**src/rtl/updown_counter3.sv**
```systemverilog
// WIDTH-bit up/down counter built from toggle stages that all share one clock edge.
// Each stage toggles when every lower stage is 1 (up) or 0 (down), gated by t.

module updown_counter3_tstage (
  input  logic clk,
  input  logic res,
  input  logic i_t,
  output logic o_q
);
  logic r_q;

  always_ff @(posedge clk or negedge res) begin
    if (!res)     r_q <= 1'b0;
    else if (i_t) r_q <= ~r_q;
  end

  assign o_q = r_q;
endmodule

module updown_counter3 #(
  parameter int WIDTH = 3
) (
  input  logic             clk,
  input  logic             res,
  input  logic             t,
  input  logic             M,
  output logic [WIDTH-1:0] q,
  output logic [WIDTH-1:0] qb
);
  logic [WIDTH-1:0] w_tog;

  // Toggle enables form a prefix-AND chain over the selected polarity of lower stages.
  assign w_tog[0] = t;
  generate
    for (genvar i = 1; i < WIDTH; i++) begin : g_chain
      assign w_tog[i] = w_tog[i-1] & (M ? qb[i-1] : q[i-1]);
    end
  endgenerate

  generate
    for (genvar i = 0; i < WIDTH; i++) begin : g_stage
      updown_counter3_tstage u_stage (
        .clk (clk),
        .res (res),
        .i_t (w_tog[i]),
        .o_q (q[i])
      );
    end
  endgenerate

  assign qb = ~q;
endmodule

```
**config.mk**
```make
export PLATFORM = ihp-sg13g2
export DESIGN_NAME = updown_counter3
export DESIGN_NICKNAME = d
export VERILOG_FILES = /design/src/rtl/updown_counter3.sv
export SDC_FILE = /design/constraint.sdc
export NUM_CORES = 1
export LEC_CHECK = 0
export BUFFER_PORTS_ARGS = -buffer_cell sg13g2_buf_2
export CAP_MARGIN = 25
export CORE_AREA = 18 18 81 84
export CTS_CLUSTER_SIZE = 5
export DETAILED_ROUTE_END_ITERATION = 6
export DIE_AREA = 0 0 99 102
export GPL_ROUTABILITY_DRIVEN = 1
export GPL_TIMING_DRIVEN = 0
export HOLD_SLACK_MARGIN = 0.1
export PLACE_DENSITY = 0.3
export SKIP_CTS_REPAIR_TIMING = 1
export SYNTH_ARGS = -nofsm -noshare
export SYNTH_HDL_FRONTEND = slang
export SYNTH_SLANG_ARGS = --single-unit
```
**constraint.sdc**
```tcl
create_clock -name clk -period 2 [get_ports clk]
set_clock_uncertainty 0.1 [all_clocks]
set_input_delay 0.3 -clock clk [delete_from_list [all_inputs] [get_ports clk]]
set_output_delay 0.3 -clock clk [all_outputs]
set_load 0.01 [all_outputs]
```
; Word-level counts from Yosys, hierarchy flattened
; Index checks and enable logic that the tools add are counted.
[totals]
register_bits = 3
inputBits = 4
wordCells = 11
[op_classes]
n_mux = 2
n_bitwise = 6
[op_table]
columns = op, n
row1 = inverter 1 bit, 3
row2 = inverter 3 bit, 1
row3 = bitwise AND 1 bit, 2
row4 = 2-to-1 mux 1 bit, 2

; Logic depth before layout (Yosys ltp)
; Gate-level depths: netlist of run 1.
[logic_depth]
depth_word = 4
ltp_mapped = 3
mapped_depth_nobuf = 3

; Cells and area by module
; Synthesis of run 1 repeated with hierarchy kept, for this count alone.
[hier_totals]
cells_unflattened = 15
area_unflattened_um2 = 266.7
[by_module_without_submodules]
columns = module, n_inst, cells_each, area_each_um2, seq_area_each_um2
row1 = updown_counter3_tstage, 3, 2, 63.5, 49.0
row2 = updown_counter3, 1, 9, 76.2, 0.0

; Worst setup path after synthesis of run 1
; Ideal clock, no wire load.
[synth_timing]
kind = input -> register
from = input M
to = register g_stage[2].u_stage.r_q
setup_time_ns = 0.122
arrival_time_ns = 0.577
required_time_ns = 1.778
path_slack_ns = 1.201
stages = 3
n_path_buf = 0
path_cell_list = nor2b_1 -> a22oi_1 -> xnor2_1
[synth_via]
elab_chain_len = 3
elab_cells_between_ends = 4
classes_between = mux: 2 / bitwise: 2
[synth_rtl]
columns = element, line
row1 = "start, declared", 26  ; input logic M,
row2 = 2-to-1 mux 1 bit, 36  ; assign w_tog[i] = w_tog[i-1] & (M ? qb[i-1] : q[i-1]);
row3 = bitwise AND 1 bit, 36
row4 = bitwise AND 1 bit *, 36
row5 = "end signal, assigned", 14  ; else if (i_t) r_q <= ~r_q;
row6 = "end, declared", 10  ; logic r_q;
; Mark *: on every way between the ends. The rest lies on a longest branch, timed or not.
; A chain may end at the register's enable or synchronous reset.

; Final worst setup path of run 1
[layout_timing]
from = register g_stage[1].u_stage.r_q
to = output q[1]
[layout_rtl]
columns = element, line
row1 = "start, declared", 10
row2 = "start signal, assigned", 14
row3 = "end, declared", 27  ; output logic [WIDTH-1:0] q,
; No word-level cell between the ends.

==> results of run 1 <==
-- worst max-delay path: cells and delay by family (launching register included) --
family | cells | cell delay, ns
buffers and inverters | 2 | 0.17
flip-flops | 1 | 0.23
-- kinds of logic (layout without fill, tap and decap cells) --
kind of cell              count (synthesis)  count (layout)
DFF                                       3               3
buffers and inverters                     6              19
xor gates and xnor gates                  3               3
and+or+nand+nor                           4               4
AOI/OAI and AO/OA                         2               2
-- cell type report --
class	count	area [sq um]
Buffer	3	21.8
Timing Repair Buffer	9	81.6
Sequential cell	3	147
Fill cell	311	3610
Clock buffer	3	27.2
Clock inverter	1	5.44
Inverter	3	16.3
Multi-Input combinational cell	9	99.8
-- power by group through the flow --
| stage | registers (mW) | clock network, mW | logic [mW] |
|---|---|---|---|
| final | 0.146 | 0.0516 | 0.110 |
| after global routing | 0.152 | 0.0609 | 0.127 |
| after CTS | 0.147 | 0.0530 | 0.113 |
| after detailed placement | 0.147 | 0 | 0.113 |
| after global placement | 0.147 | 0 | 0.112 |
| after floorplan | 0.141 | 0 | 0.0625 |
-- through the flow --
step / setup slack (ns) / cells / instance area, sq um / power, mW / util (%)
3_5_place_dp: 1.10 / 27 / 367 / 0.260 / 9.14
4_1_cts: 1.05 / 31 / 399 / 0.313 / 9.95
2_1_floorplan: 1.20 / 18 / 285 / 0.203 / -
5_1_grt: 0.998 / 31 / 399 / 0.340 / 9.95
3_3_place_gp: 1.10 / 27 / 367 / 0.259 / 9.14
6_report: 1.06 / 31 / 399 / 0.307 / 9.95
-- cells in the final DEF (no fill, tap or decap) --
cell type and n:
dfrbpq_1 3, buf_2 12, inv_1 4, a22oi_1 1
xor2_1 1, nor2b_1 3, buf_1 3, xnor2_1 2
and2_1 1, o21ai_1 1
-- layer usage --
metal | up-vias | share of wire (%) | global-route usage, %
Metal5 | - | 0 | 0
Metal4 | 0 | 0 | 0
Metal3 | 0 | 61 | 2.71
Metal2 | 58 | 39 | 2.44
Metal1 | 79 | - | -
-- how the worst min path moves through the flow --
stage,from,end,slack (ns),depth (start not counted)
after floorplan,g_stage[2].u_stage.o_q$_DFFE_PN0P_,g_stage[2].u_stage.o_q$_DFFE_PN0P_,0.17,1
after global placement,g_stage[2].u_stage.o_q$_DFFE_PN0P_,g_stage[2].u_stage.o_q$_DFFE_PN0P_,0.18,1
after detailed placement,g_stage[2].u_stage.o_q$_DFFE_PN0P_,g_stage[2].u_stage.o_q$_DFFE_PN0P_,0.18,1
after CTS,g_stage[2].u_stage.o_q$_DFFE_PN0P_,g_stage[2].u_stage.o_q$_DFFE_PN0P_,0.19,1
after global routing,t,g_stage[0].u_stage.o_q$_DFFE_PN0P_,0.22,2
final,g_stage[2].u_stage.o_q$_DFFE_PN0P_,g_stage[2].u_stage.o_q$_DFFE_PN0P_,0.19,1
==> run summary, run 1 <==
• outcome: completed
• number of max-fanout violations in the final report: 0
• Max VDD drop: 450 uV
• buffer levels on the longest clock path: 2
• Worst setup startpoint: g_stage[1].u_stage.o_q$_DFFE_PN0P_
• Starting Density: 7.10%
• Worst-Margin Slew: 0.104 ns
• synthesized netlist net count: 22
• Ys Warns: 1
• Detail Placement HPWL: 535 um
• setup TNS: 0 ns
• fraction of layout instances using a drive strength above 1: 38.7%
• overall overflow remaining after global route: 0
• flip-flop and latch count after synthesis: 3
• routed wire length per instance: 21.1 um
• unrepaired setup endpoints after global routing: false
• Setup Crit Path Kind: flop to primary output
• Clk Tree Root Cell: buf_2
• Mapped Cells: 18
• dominant register cell in the synthesized netlist: dfrbpq_1
• vias in the first global route: 173
• sinks on the clock net: 3
• synth-to-layout area growth: 40.1%
• internal reg-to-reg setup slack: 1.23 ns
• area share of xor/xnor cells in the synthesized design: 15.3%
• cells traversed along the worst timing path: buf_1, buf_2
• residual antenna-violating net count after detailed routing: 0
• worst reg2reg startpoint: g_stage[0].u_stage.o_q$_DFFE_PN0P_
• data arrival at the endpoint of the critical path: 0.54 ns
• post-route worst hold slack: 0.190 ns
• category of the worst setup path launch point: flop
• routed vias/inst: 4.42
• number of port buffers: 9
• wire length of the first global-routing pass: 1140 um
• worst slew margin relative to its limit: 95.9%
• area share of and/or/nand/nor cells after synthesis: 12.7%
• delay of the slowest critical-path stage: 0.23 ns
• Num CTS Buffers: 3
• Rows: 17
• Worst-path clk slew: 0.03 ns
• net switching power figure: 0.0884 mW
• switching power share of the total: 28.8%
• post-detailed-route DRC marker count: 0
• RePlAce Congestion: 0.446
• width of the chip: 99 um
• power density over the cells: 770 mW/mm^2
• max frequency: 1.07 GHz
• CTS tree: built
• Cell Area, Synth: 285 sq um
• most area-hungry cell type in the Yosys netlist: dfrbpq_1
• post-synth top area share: 51.6%
• top post-synthesis cells by area: dfrbpq_1 52%, xnor2_1 10%, nor2b_1 9.6%
• main combinational cell family by area after synthesis: XOR/XNOR gates
• routed via count: 137
• critical path required time: 1.60 ns
• initial antenna violation count: 0
• Slew Limit Fails: 0
• largest driver fanout on the critical path: 5
• area of the placeable core: 0.00401 sq mm
• sequential area share after synthesis: 51.6%
• total routed wire length on the Metal2 layer: 256 um
• Max-cap violations: 0
• wirelength, routed: 653 um
• total track usage: 1.30%
• DIE HEIGHT: 102 um
• list of most frequent post-synthesis cells: 3 x buf_1, 3 x dfrbpq_1, 3 x inv_1, 3 x nor2b_1, 2 x xnor2_1
• worst reg2reg endpoint: g_stage[2].u_stage.o_q$_DFFE_PN0P_
• compound-cell area share of the yosys netlist: 6.99%
• type of the tightest min-delay check: flop to flop
• Well-Tap Cells: 0
• pin count of the biggest net entering global routing: 6
• number of flip-flops in the largest register: 3
• leakage power summed over all cells: 226 nW
• insertion delay of the later-clocked pin in the worst-skew pair: 0.14 ns
• post-layout min period: 0.937 ns
• Distinct cells, synth: 9
• final clock period utilization by the worst path: 46.9%
• Pint: 0.218 mW
• number of DRC markers after the initial detailed-route iteration: 13
• n_diodes: 0
• share of cell area taken by muxes after synthesis: 0%
• number of placed I/O pins: 10
• worst-path cell with the longest stage delay: dfrbpq_1
• proportion of power drawn by combinational gates: 35.8%
• Metal4 routed WL: 0 um
• number of endpoints failing setup at the final stage: 0
• Final #Nets: 36
• Avg Cell Area, Syn: 15.8 sq um
• depth of the CTS H-tree: 1
• detailed-routing iteration count for the pre-antenna-repair pass: 2
• Worst Reg2Reg Path Length in Cells: 3
• Routed Metal3 length: 397 um
• power share of the sequential group: 47.4%
• number of endpoints with negative hold slack in the final report: 0
• Die ar.: 0.0101 sq mm
• Clock power frac: 16.8%
• end point of the critical path: q[1]
• type of element capturing the critical path: primary output
Power figures use the tool's default switching activity.
==> run 2: changes to the inputs <==
Clock period 2 ns to 0.8 ns, I/O delays scaled along.
==> run 2 against run 1 <==
  * Cell count increased by 6.5%
  * Die area unchanged
  * Via count increased by 7.3%
  * First-iteration DRC count increased by 69%
  * Critical endpoint is now g_stage[0].u_stage.o_q$_DFFE_PN0P_
  * Worst setup slack got worse by 1.0 ns
  * Hold slack got worse by 0.098 ns
  * Clock power increased to 2.5 times the previous value
  * Non-clock buffer count increased by 2
  * Critical path depth increased by 1
  * Core utilization increased by 1.0 points
  * Final area increased by 10%
  * Flip-flop and latch count unchanged
==> run summary, run 2 (synthesized netlist as in run 1, its figures left out) <==
• post-route worst hold slack: 0.0913 ns, -0.0984 ns
• Num CTS Buffers: 3, unchanged
• insertion delay of the later-clocked pin in the worst-skew pair: 0.14 ns, about the same
• overall overflow remaining after global route: 0, unchanged
• category of the worst setup path launch point: input pin
• Routed Metal3 length: 406 um, +2.3%
• net switching power figure: 0.225 mW, +150%
• switching power share of the total: 28.3%, -0.47 points
• Setup Crit Path Kind: input pin to flop
• power share of the sequential group: 47.2%, -0.2 points
• synth-to-layout area growth: 54.1%
• Worst-path clk slew: 0.03 ns, about the same
• number of flip-flops in the largest register: 3, unchanged
• residual antenna-violating net count after detailed routing: 0, unchanged
• leading cell type in the layout, fill and taps excluded: buf_2
• fraction of layout instances using a drive strength above 1: 45.5%, +6.7 points
• highest-count cells in the layout ignoring fill and taps: 12 x buf_2, 4 x inv_1, 3 x buf_1
• RePlAce Congestion: 0.446, unchanged
• number of endpoints failing setup at the final stage: 0, unchanged
• proportion of power drawn by combinational gates: 36.5%, +0.7 points
• depth of the CTS H-tree: 1, unchanged
• Max-cap violations: 0, unchanged
• Die ar.: 0.0101 sq mm, unchanged
• Slew Limit Fails: 0, unchanged
• wire length of the first global-routing pass: 1140 um, unchanged
• Worst-Margin Slew: 0.0979 ns, -0.00602 ns
• data arrival at the endpoint of the critical path: 0.68 ns, +0.14 ns
• final clock period utilization by the worst path: 94.8%
• number of placed I/O pins: 10, unchanged
• largest driver fanout on the critical path: 4, -1
• critical path required time: 0.72 ns, -0.88 ns
• number of endpoints with negative hold slack in the final report: 0, unchanged
• buffer levels on the longest clock path: 2, unchanged
• total track usage: 1.30%, unchanged
• type of element capturing the critical path: flop
• leakage power summed over all cells: 223 nW, -0.95%
• number of DRC markers after the initial detailed-route iteration: 22, +9
• Pint: 0.570 mW, +160%
• type of the tightest min-delay check: input pin to flop
• Metal4 routed WL: 0 um, unchanged
• unrepaired setup endpoints after global routing: false
• width of the chip: 99 um, unchanged
• final standard cell count with taps included and fillers excluded: 33, +6.5%
• number of max-fanout violations in the final report: 0, unchanged
• wirelength, routed: 687 um, +5.2%
• Final #Nets: 38, +5.6%
• number of placed instances with taps included: 27, unchanged
• Max VDD drop: 1650 uV, +270%
• Clock power frac: 16.3%, -0.5 points
• area of the placeable core: 0.00401 sq mm, unchanged
• Design Power: 0.795 mW, +160%
• Rows: 17, unchanged
• outcome: completed
• n_diodes: 0, unchanged
• post-layout min period: 0.758 ns
• cells traversed along the worst timing path: buf_2, dlygate4sd3_1, xor2_1
• worst-path cell with the longest stage delay: dlygate4sd3_1
• post-detailed-route DRC marker count: 0, unchanged
• sinks on the clock net: 3, unchanged
• initial antenna violation count: 0, unchanged
• Well-Tap Cells: 0, unchanged
• max frequency: 1.32 GHz
• Detail Placement HPWL: 535 um, unchanged
• routed wire length per instance: 20.8 um, -1.2%
• Layout Utilization: 11.0%, +1.0 points
• Starting Density: 7.10%, unchanged
• worst slew margin relative to its limit: 96.1%, +0.24 points
• vias in the first global route: 173, unchanged
• setup TNS: 0 ns, unchanged
• delay of the slowest critical-path stage: 0.39 ns, +0.16 ns
• total routed wire length on the Metal2 layer: 281 um, +9.8%
• pin count of the biggest net entering global routing: 6, unchanged
• routed vias/inst: 4.45, +0.80%
• power density over the cells: 1810 mW/mm^2, +140%
• number of port buffers: 9, unchanged
• Clk Tree Root Cell: buf_2
• DIE HEIGHT: 102 um, unchanged
• routed via count: 147, +7.3%
• detailed-routing iteration count for the pre-antenna-repair pass: 2, unchanged
• CTS tree: built
-- run 2: cell types whose count changed in the layout (fill, tap and decap cells not counted), sizes merged --
| cell | change |
|---|---|
| dlygate4sd3 | +2 |
-- run 2: routing by layer --
metal / part of all wire, % / global-route usage [%]
Metal5: 0 / 0
Metal4: 0 / 0
Metal3: 59 / 2.71
Metal2: 41 / 2.44
-- run 2: worst paths after layout --
| kind | from | depth (start not counted) | slack [ns] | end |
|---|---|---|---|---|
| max | t | 3 | 0.04 | g_stage[0].u_stage.o_q$_DFFE_PN0P_ |
| min | t | 3 | 0.09 | g_stage[1].u_stage.o_q$_DFFE_PN0P_ |
| max reg2reg | g_stage[0].u_stage.o_q$_DFFE_PN0P_ | 3 | 0.08 | g_stage[1].u_stage.o_q$_DFFE_PN0P_ |
| min reg2reg | g_stage[0].u_stage.o_q$_DFFE_PN0P_ | 1 | 0.19 | g_stage[0].u_stage.o_q$_DFFE_PN0P_ |
| max in group asynchronous | res | 2 | 0.15 | g_stage[2].u_stage.o_q$_DFFE_PN0P_ |
| min in group asynchronous | res | 2 | 0.43 | g_stage[1].u_stage.o_q$_DFFE_PN0P_ |
-- run 2: power groups by stage --
stage / Clock, mW / Sequential, mW / Combinational [mW]
floorplan: 0 / 0.351 / 0.156
global placement: 0 / 0.367 / 0.281
detailed placement: 0 / 0.367 / 0.284
CTS: 0.132 / 0.368 / 0.283
global route: 0.152 / 0.390 / 0.333
finish: 0.130 / 0.375 / 0.290
-- run 2: area by class of cell --
class / count / area [sq um]
repair buffers: 11 / 114
clock buffers: 3 / 27.2
inverters: 3 / 16.3
multi-input cells: 9 / 103
clock inverters: 1 / 5.44
plain buffers: 3 / 21.8
fillers: 311 / 3570
flip-flops and latches: 3 / 151
-- run 2: per-stage QoR --
step	setup slack [ns]	area (sq um)
2_1_floorplan	0.0947	285
3_3_place_gp	0.0360	367
3_5_place_dp	0.0262	367
4_1_cts	0.0181	399
5_1_grt	0.00587	439
6_report	0.0416	439
-- run 2: critical path, delay by kind of cell --
kind,cells,cell delay [ns]
xor gates and xnor gates,1,0.10
buffers and inverters,2,0.46
==> run 3: changes to the inputs <==
Settings changed: SETUP_SLACK_MARGIN set to 0.2.
==> run 3 against run 2 <==
  * Flip-flop and latch count stayed put
  * Hold slack worse by 0.043 ns
  * Largest cell class unchanged
  * Die area stayed put
==> run summary, run 3 (synthesized netlist as in run 1, its figures left out) <==
• worst setup slack before clock tree synthesis: 0.0678 ns, +0.0416 ns
• endpoint of the worst hold-timing path: g_stage[0].u_stage.o_q$_DFFE_PN0P_
• width of the chip: 99 um, unchanged
• area of the placeable core: 0.00401 sq mm, unchanged
• worst reg2reg endpoint: g_stage[1].u_stage.o_q$_DFFE_PN0P_
• unrepaired setup endpoints after global routing: true
• RePlAce Congestion: 0.452, +1.3%
• overall overflow remaining after global route: 0, unchanged
• Setup Crit Path Kind: flop to primary output
• routed via count: 136, -7.5%
• number of endpoints with negative hold slack in the final report: 0, unchanged
• post-layout min period: 0.747 ns, -0.0114 ns
• n_diodes: 0, unchanged
• setup TNS: 0 ns, unchanged
• highest-count cells in the layout ignoring fill and taps: 11 x buf_2, 7 x buf_1, 3 x dfrbpq_2
• Max-cap violations: 0, unchanged
• final clock period utilization by the worst path: 93.4%, -1.4 points
• Worst Reg2Reg Path Length in Cells: 3, unchanged
• leakage power summed over all cells: 221 nW, -1.0%
• Clk Tree Root Cell: buf_2
• total track usage: 1.17%, -0.14 points
• CTS tree: built
• type of the tightest min-delay check: input pin to flop
• Well-Tap Cells: 0, unchanged
• routed vias/inst: 3.89, -13%
• Num CTS Buffers: 3, unchanged
• max frequency: 1.34 GHz, +1.5%
• critical path required time: 0.58 ns, -0.14 ns
• source of the worst hold timing path: t
• Rows: 17, unchanged
• Worst-path clk slew: 0.03 ns, about the same
• number of endpoints failing setup at the final stage: 0, unchanged
• number of port buffers: 9, unchanged
• wire length of the first global-routing pass: 1080 um, -5.6%
• fraction of layout instances using a drive strength above 1: 54.3%, +8.8 points
• Slew Limit Fails: 0, unchanged
• number of flip-flops in the largest register: 3, unchanged
• worst slew margin relative to its limit: 96.0%, about the same
• number of placed I/O pins: 10, unchanged
• data arrival at the endpoint of the critical path: 0.53 ns, -0.15 ns
• final design area excluding fillers: 459 sq um, +4.5%
• Die ar.: 0.0101 sq mm, unchanged
• internal reg-to-reg setup slack: 0.09 ns, about the same
• Worst-Margin Slew: 0.0992 ns, +0.00135 ns
• sinks on the clock net: 3, unchanged
• largest driver fanout on the critical path: 5, +1
• insertion delay of the later-clocked pin in the worst-skew pair: 0.14 ns, about the same
• number of max-fanout violations in the final report: 0, unchanged
• detailed-routing iteration count for the pre-antenna-repair pass: 2, unchanged
• category of the worst setup path launch point: flop
• Cell Area, Placed: 372 sq um, +1.5%
• wirelength, routed: 701 um, +2.0%
• DIE HEIGHT: 102 um, unchanged
• vias in the first global route: 165, -4.6%
• type of element capturing the critical path: primary output
• worst reg2reg startpoint: g_stage[0].u_stage.o_q$_DFFE_PN0P_
• min setup slack post-route: 0.0530 ns, +0.0114 ns
• Final #Nets: 40, +5.3%
• number of DRC markers after the initial detailed-route iteration: 9, -59%
• Starting Density: 7.10%, unchanged
• Design Power: 0.880 mW, +11%
• leading cell type in the layout, fill and taps excluded: buf_2
• residual antenna-violating net count after detailed routing: 0, unchanged
• synth-to-layout area growth: 61.1%
• power density over the cells: 1920 mW/mm^2, +5.9%
• worst hold path cell count: 2, -1
• buffer levels on the longest clock path: 2, unchanged
• pin count of the biggest net entering global routing: 6, unchanged
• initial antenna violation count: 0, unchanged
• Max VDD drop: 4480 uV, +170%
• post-detailed-route DRC marker count: 0, unchanged
• routed wire length per instance: 20.0 um, -3.8%
• depth of the CTS H-tree: 1, unchanged
• outcome: completed
run 3: changes by cell type in the layout (fill, tap and decap cells not counted), sizes merged:
cell / previous run / this run
dlygate4sd3: 2 / 0
buf: 15 / 19
run 3: per-stage QoR:
| stage | hold slack (ns) | std cells | util [%] |
|---|---|---|---|
| 2_1_floorplan | 0.0986 | 18 | - |
| 3_3_place_gp | 0.180 | 27 | 9.28 |
| 3_5_place_dp | 0.182 | 27 | 9.28 |
| 4_1_cts | 0.0491 | 31 | 10.1 |
| 5_1_grt | 0.0588 | 35 | 11.4 |
| 6_report | 0.0481 | 35 | 11.4 |
run 3: metal layers:
metal | GRT usage (%) | routed length (um) | share of wire, %
Metal4 | 0 | 0 | 0
Metal2 | 2.49 | 363 | 52
Metal3 | 2.19 | 337 | 48
Metal5 | 0 | 0 | 0
run 3: layout make-up:
| type | count | area, sq um |
|---|---|---|
| Buffer | 3 | 21.8 |
| Sequential cell | 3 | 152 |
| Clock buffer | 3 | 27.2 |
| Multi-Input combinational cell | 9 | 107 |
| Timing Repair Buffer | 13 | 125 |
| Inverter | 3 | 20.0 |
| Fill cell | 318 | 3550 |
| Clock inverter | 1 | 5.44 |
run 3: report_power, final:
group | total, mW | switching, mW | internal (mW)
logic | 0.381 | 0.148 | 0.234
registers | 0.372 | 0.0469 | 0.325
clock network | 0.127 | 0.0498 | 0.0768
total | 0.880 | 0.244 | 0.636
run 3: worst max-delay path by stage:
stage	start	endpoint	slack (ns)	depth (start not counted)
2_1_floorplan	g_stage[0].u_stage.o_q$_DFFE_PN0P_	g_stage[1].u_stage.o_q$_DFFE_PN0P_	0.12	3
3_3_place_gp	g_stage[1].u_stage.o_q$_DFFE_PN0P_	g_stage[2].u_stage.o_q$_DFFE_PN0P_	0.07	3
3_5_place_dp	g_stage[1].u_stage.o_q$_DFFE_PN0P_	g_stage[2].u_stage.o_q$_DFFE_PN0P_	0.07	3
4_1_cts	g_stage[1].u_stage.o_q$_DFFE_PN0P_	q[1]	0.04	2
5_1_grt	g_stage[0].u_stage.o_q$_DFFE_PN0P_	qb[0]	0.008	3
6_report	g_stage[0].u_stage.o_q$_DFFE_PN0P_	qb[0]	0.05	3
run 3: worst max-delay path, cell delays in order, from the launching register on:
cell and delay (ns):
dfrbpq_2 0.20, buf_1 0.08, inv_2 0.03, buf_8 0.07
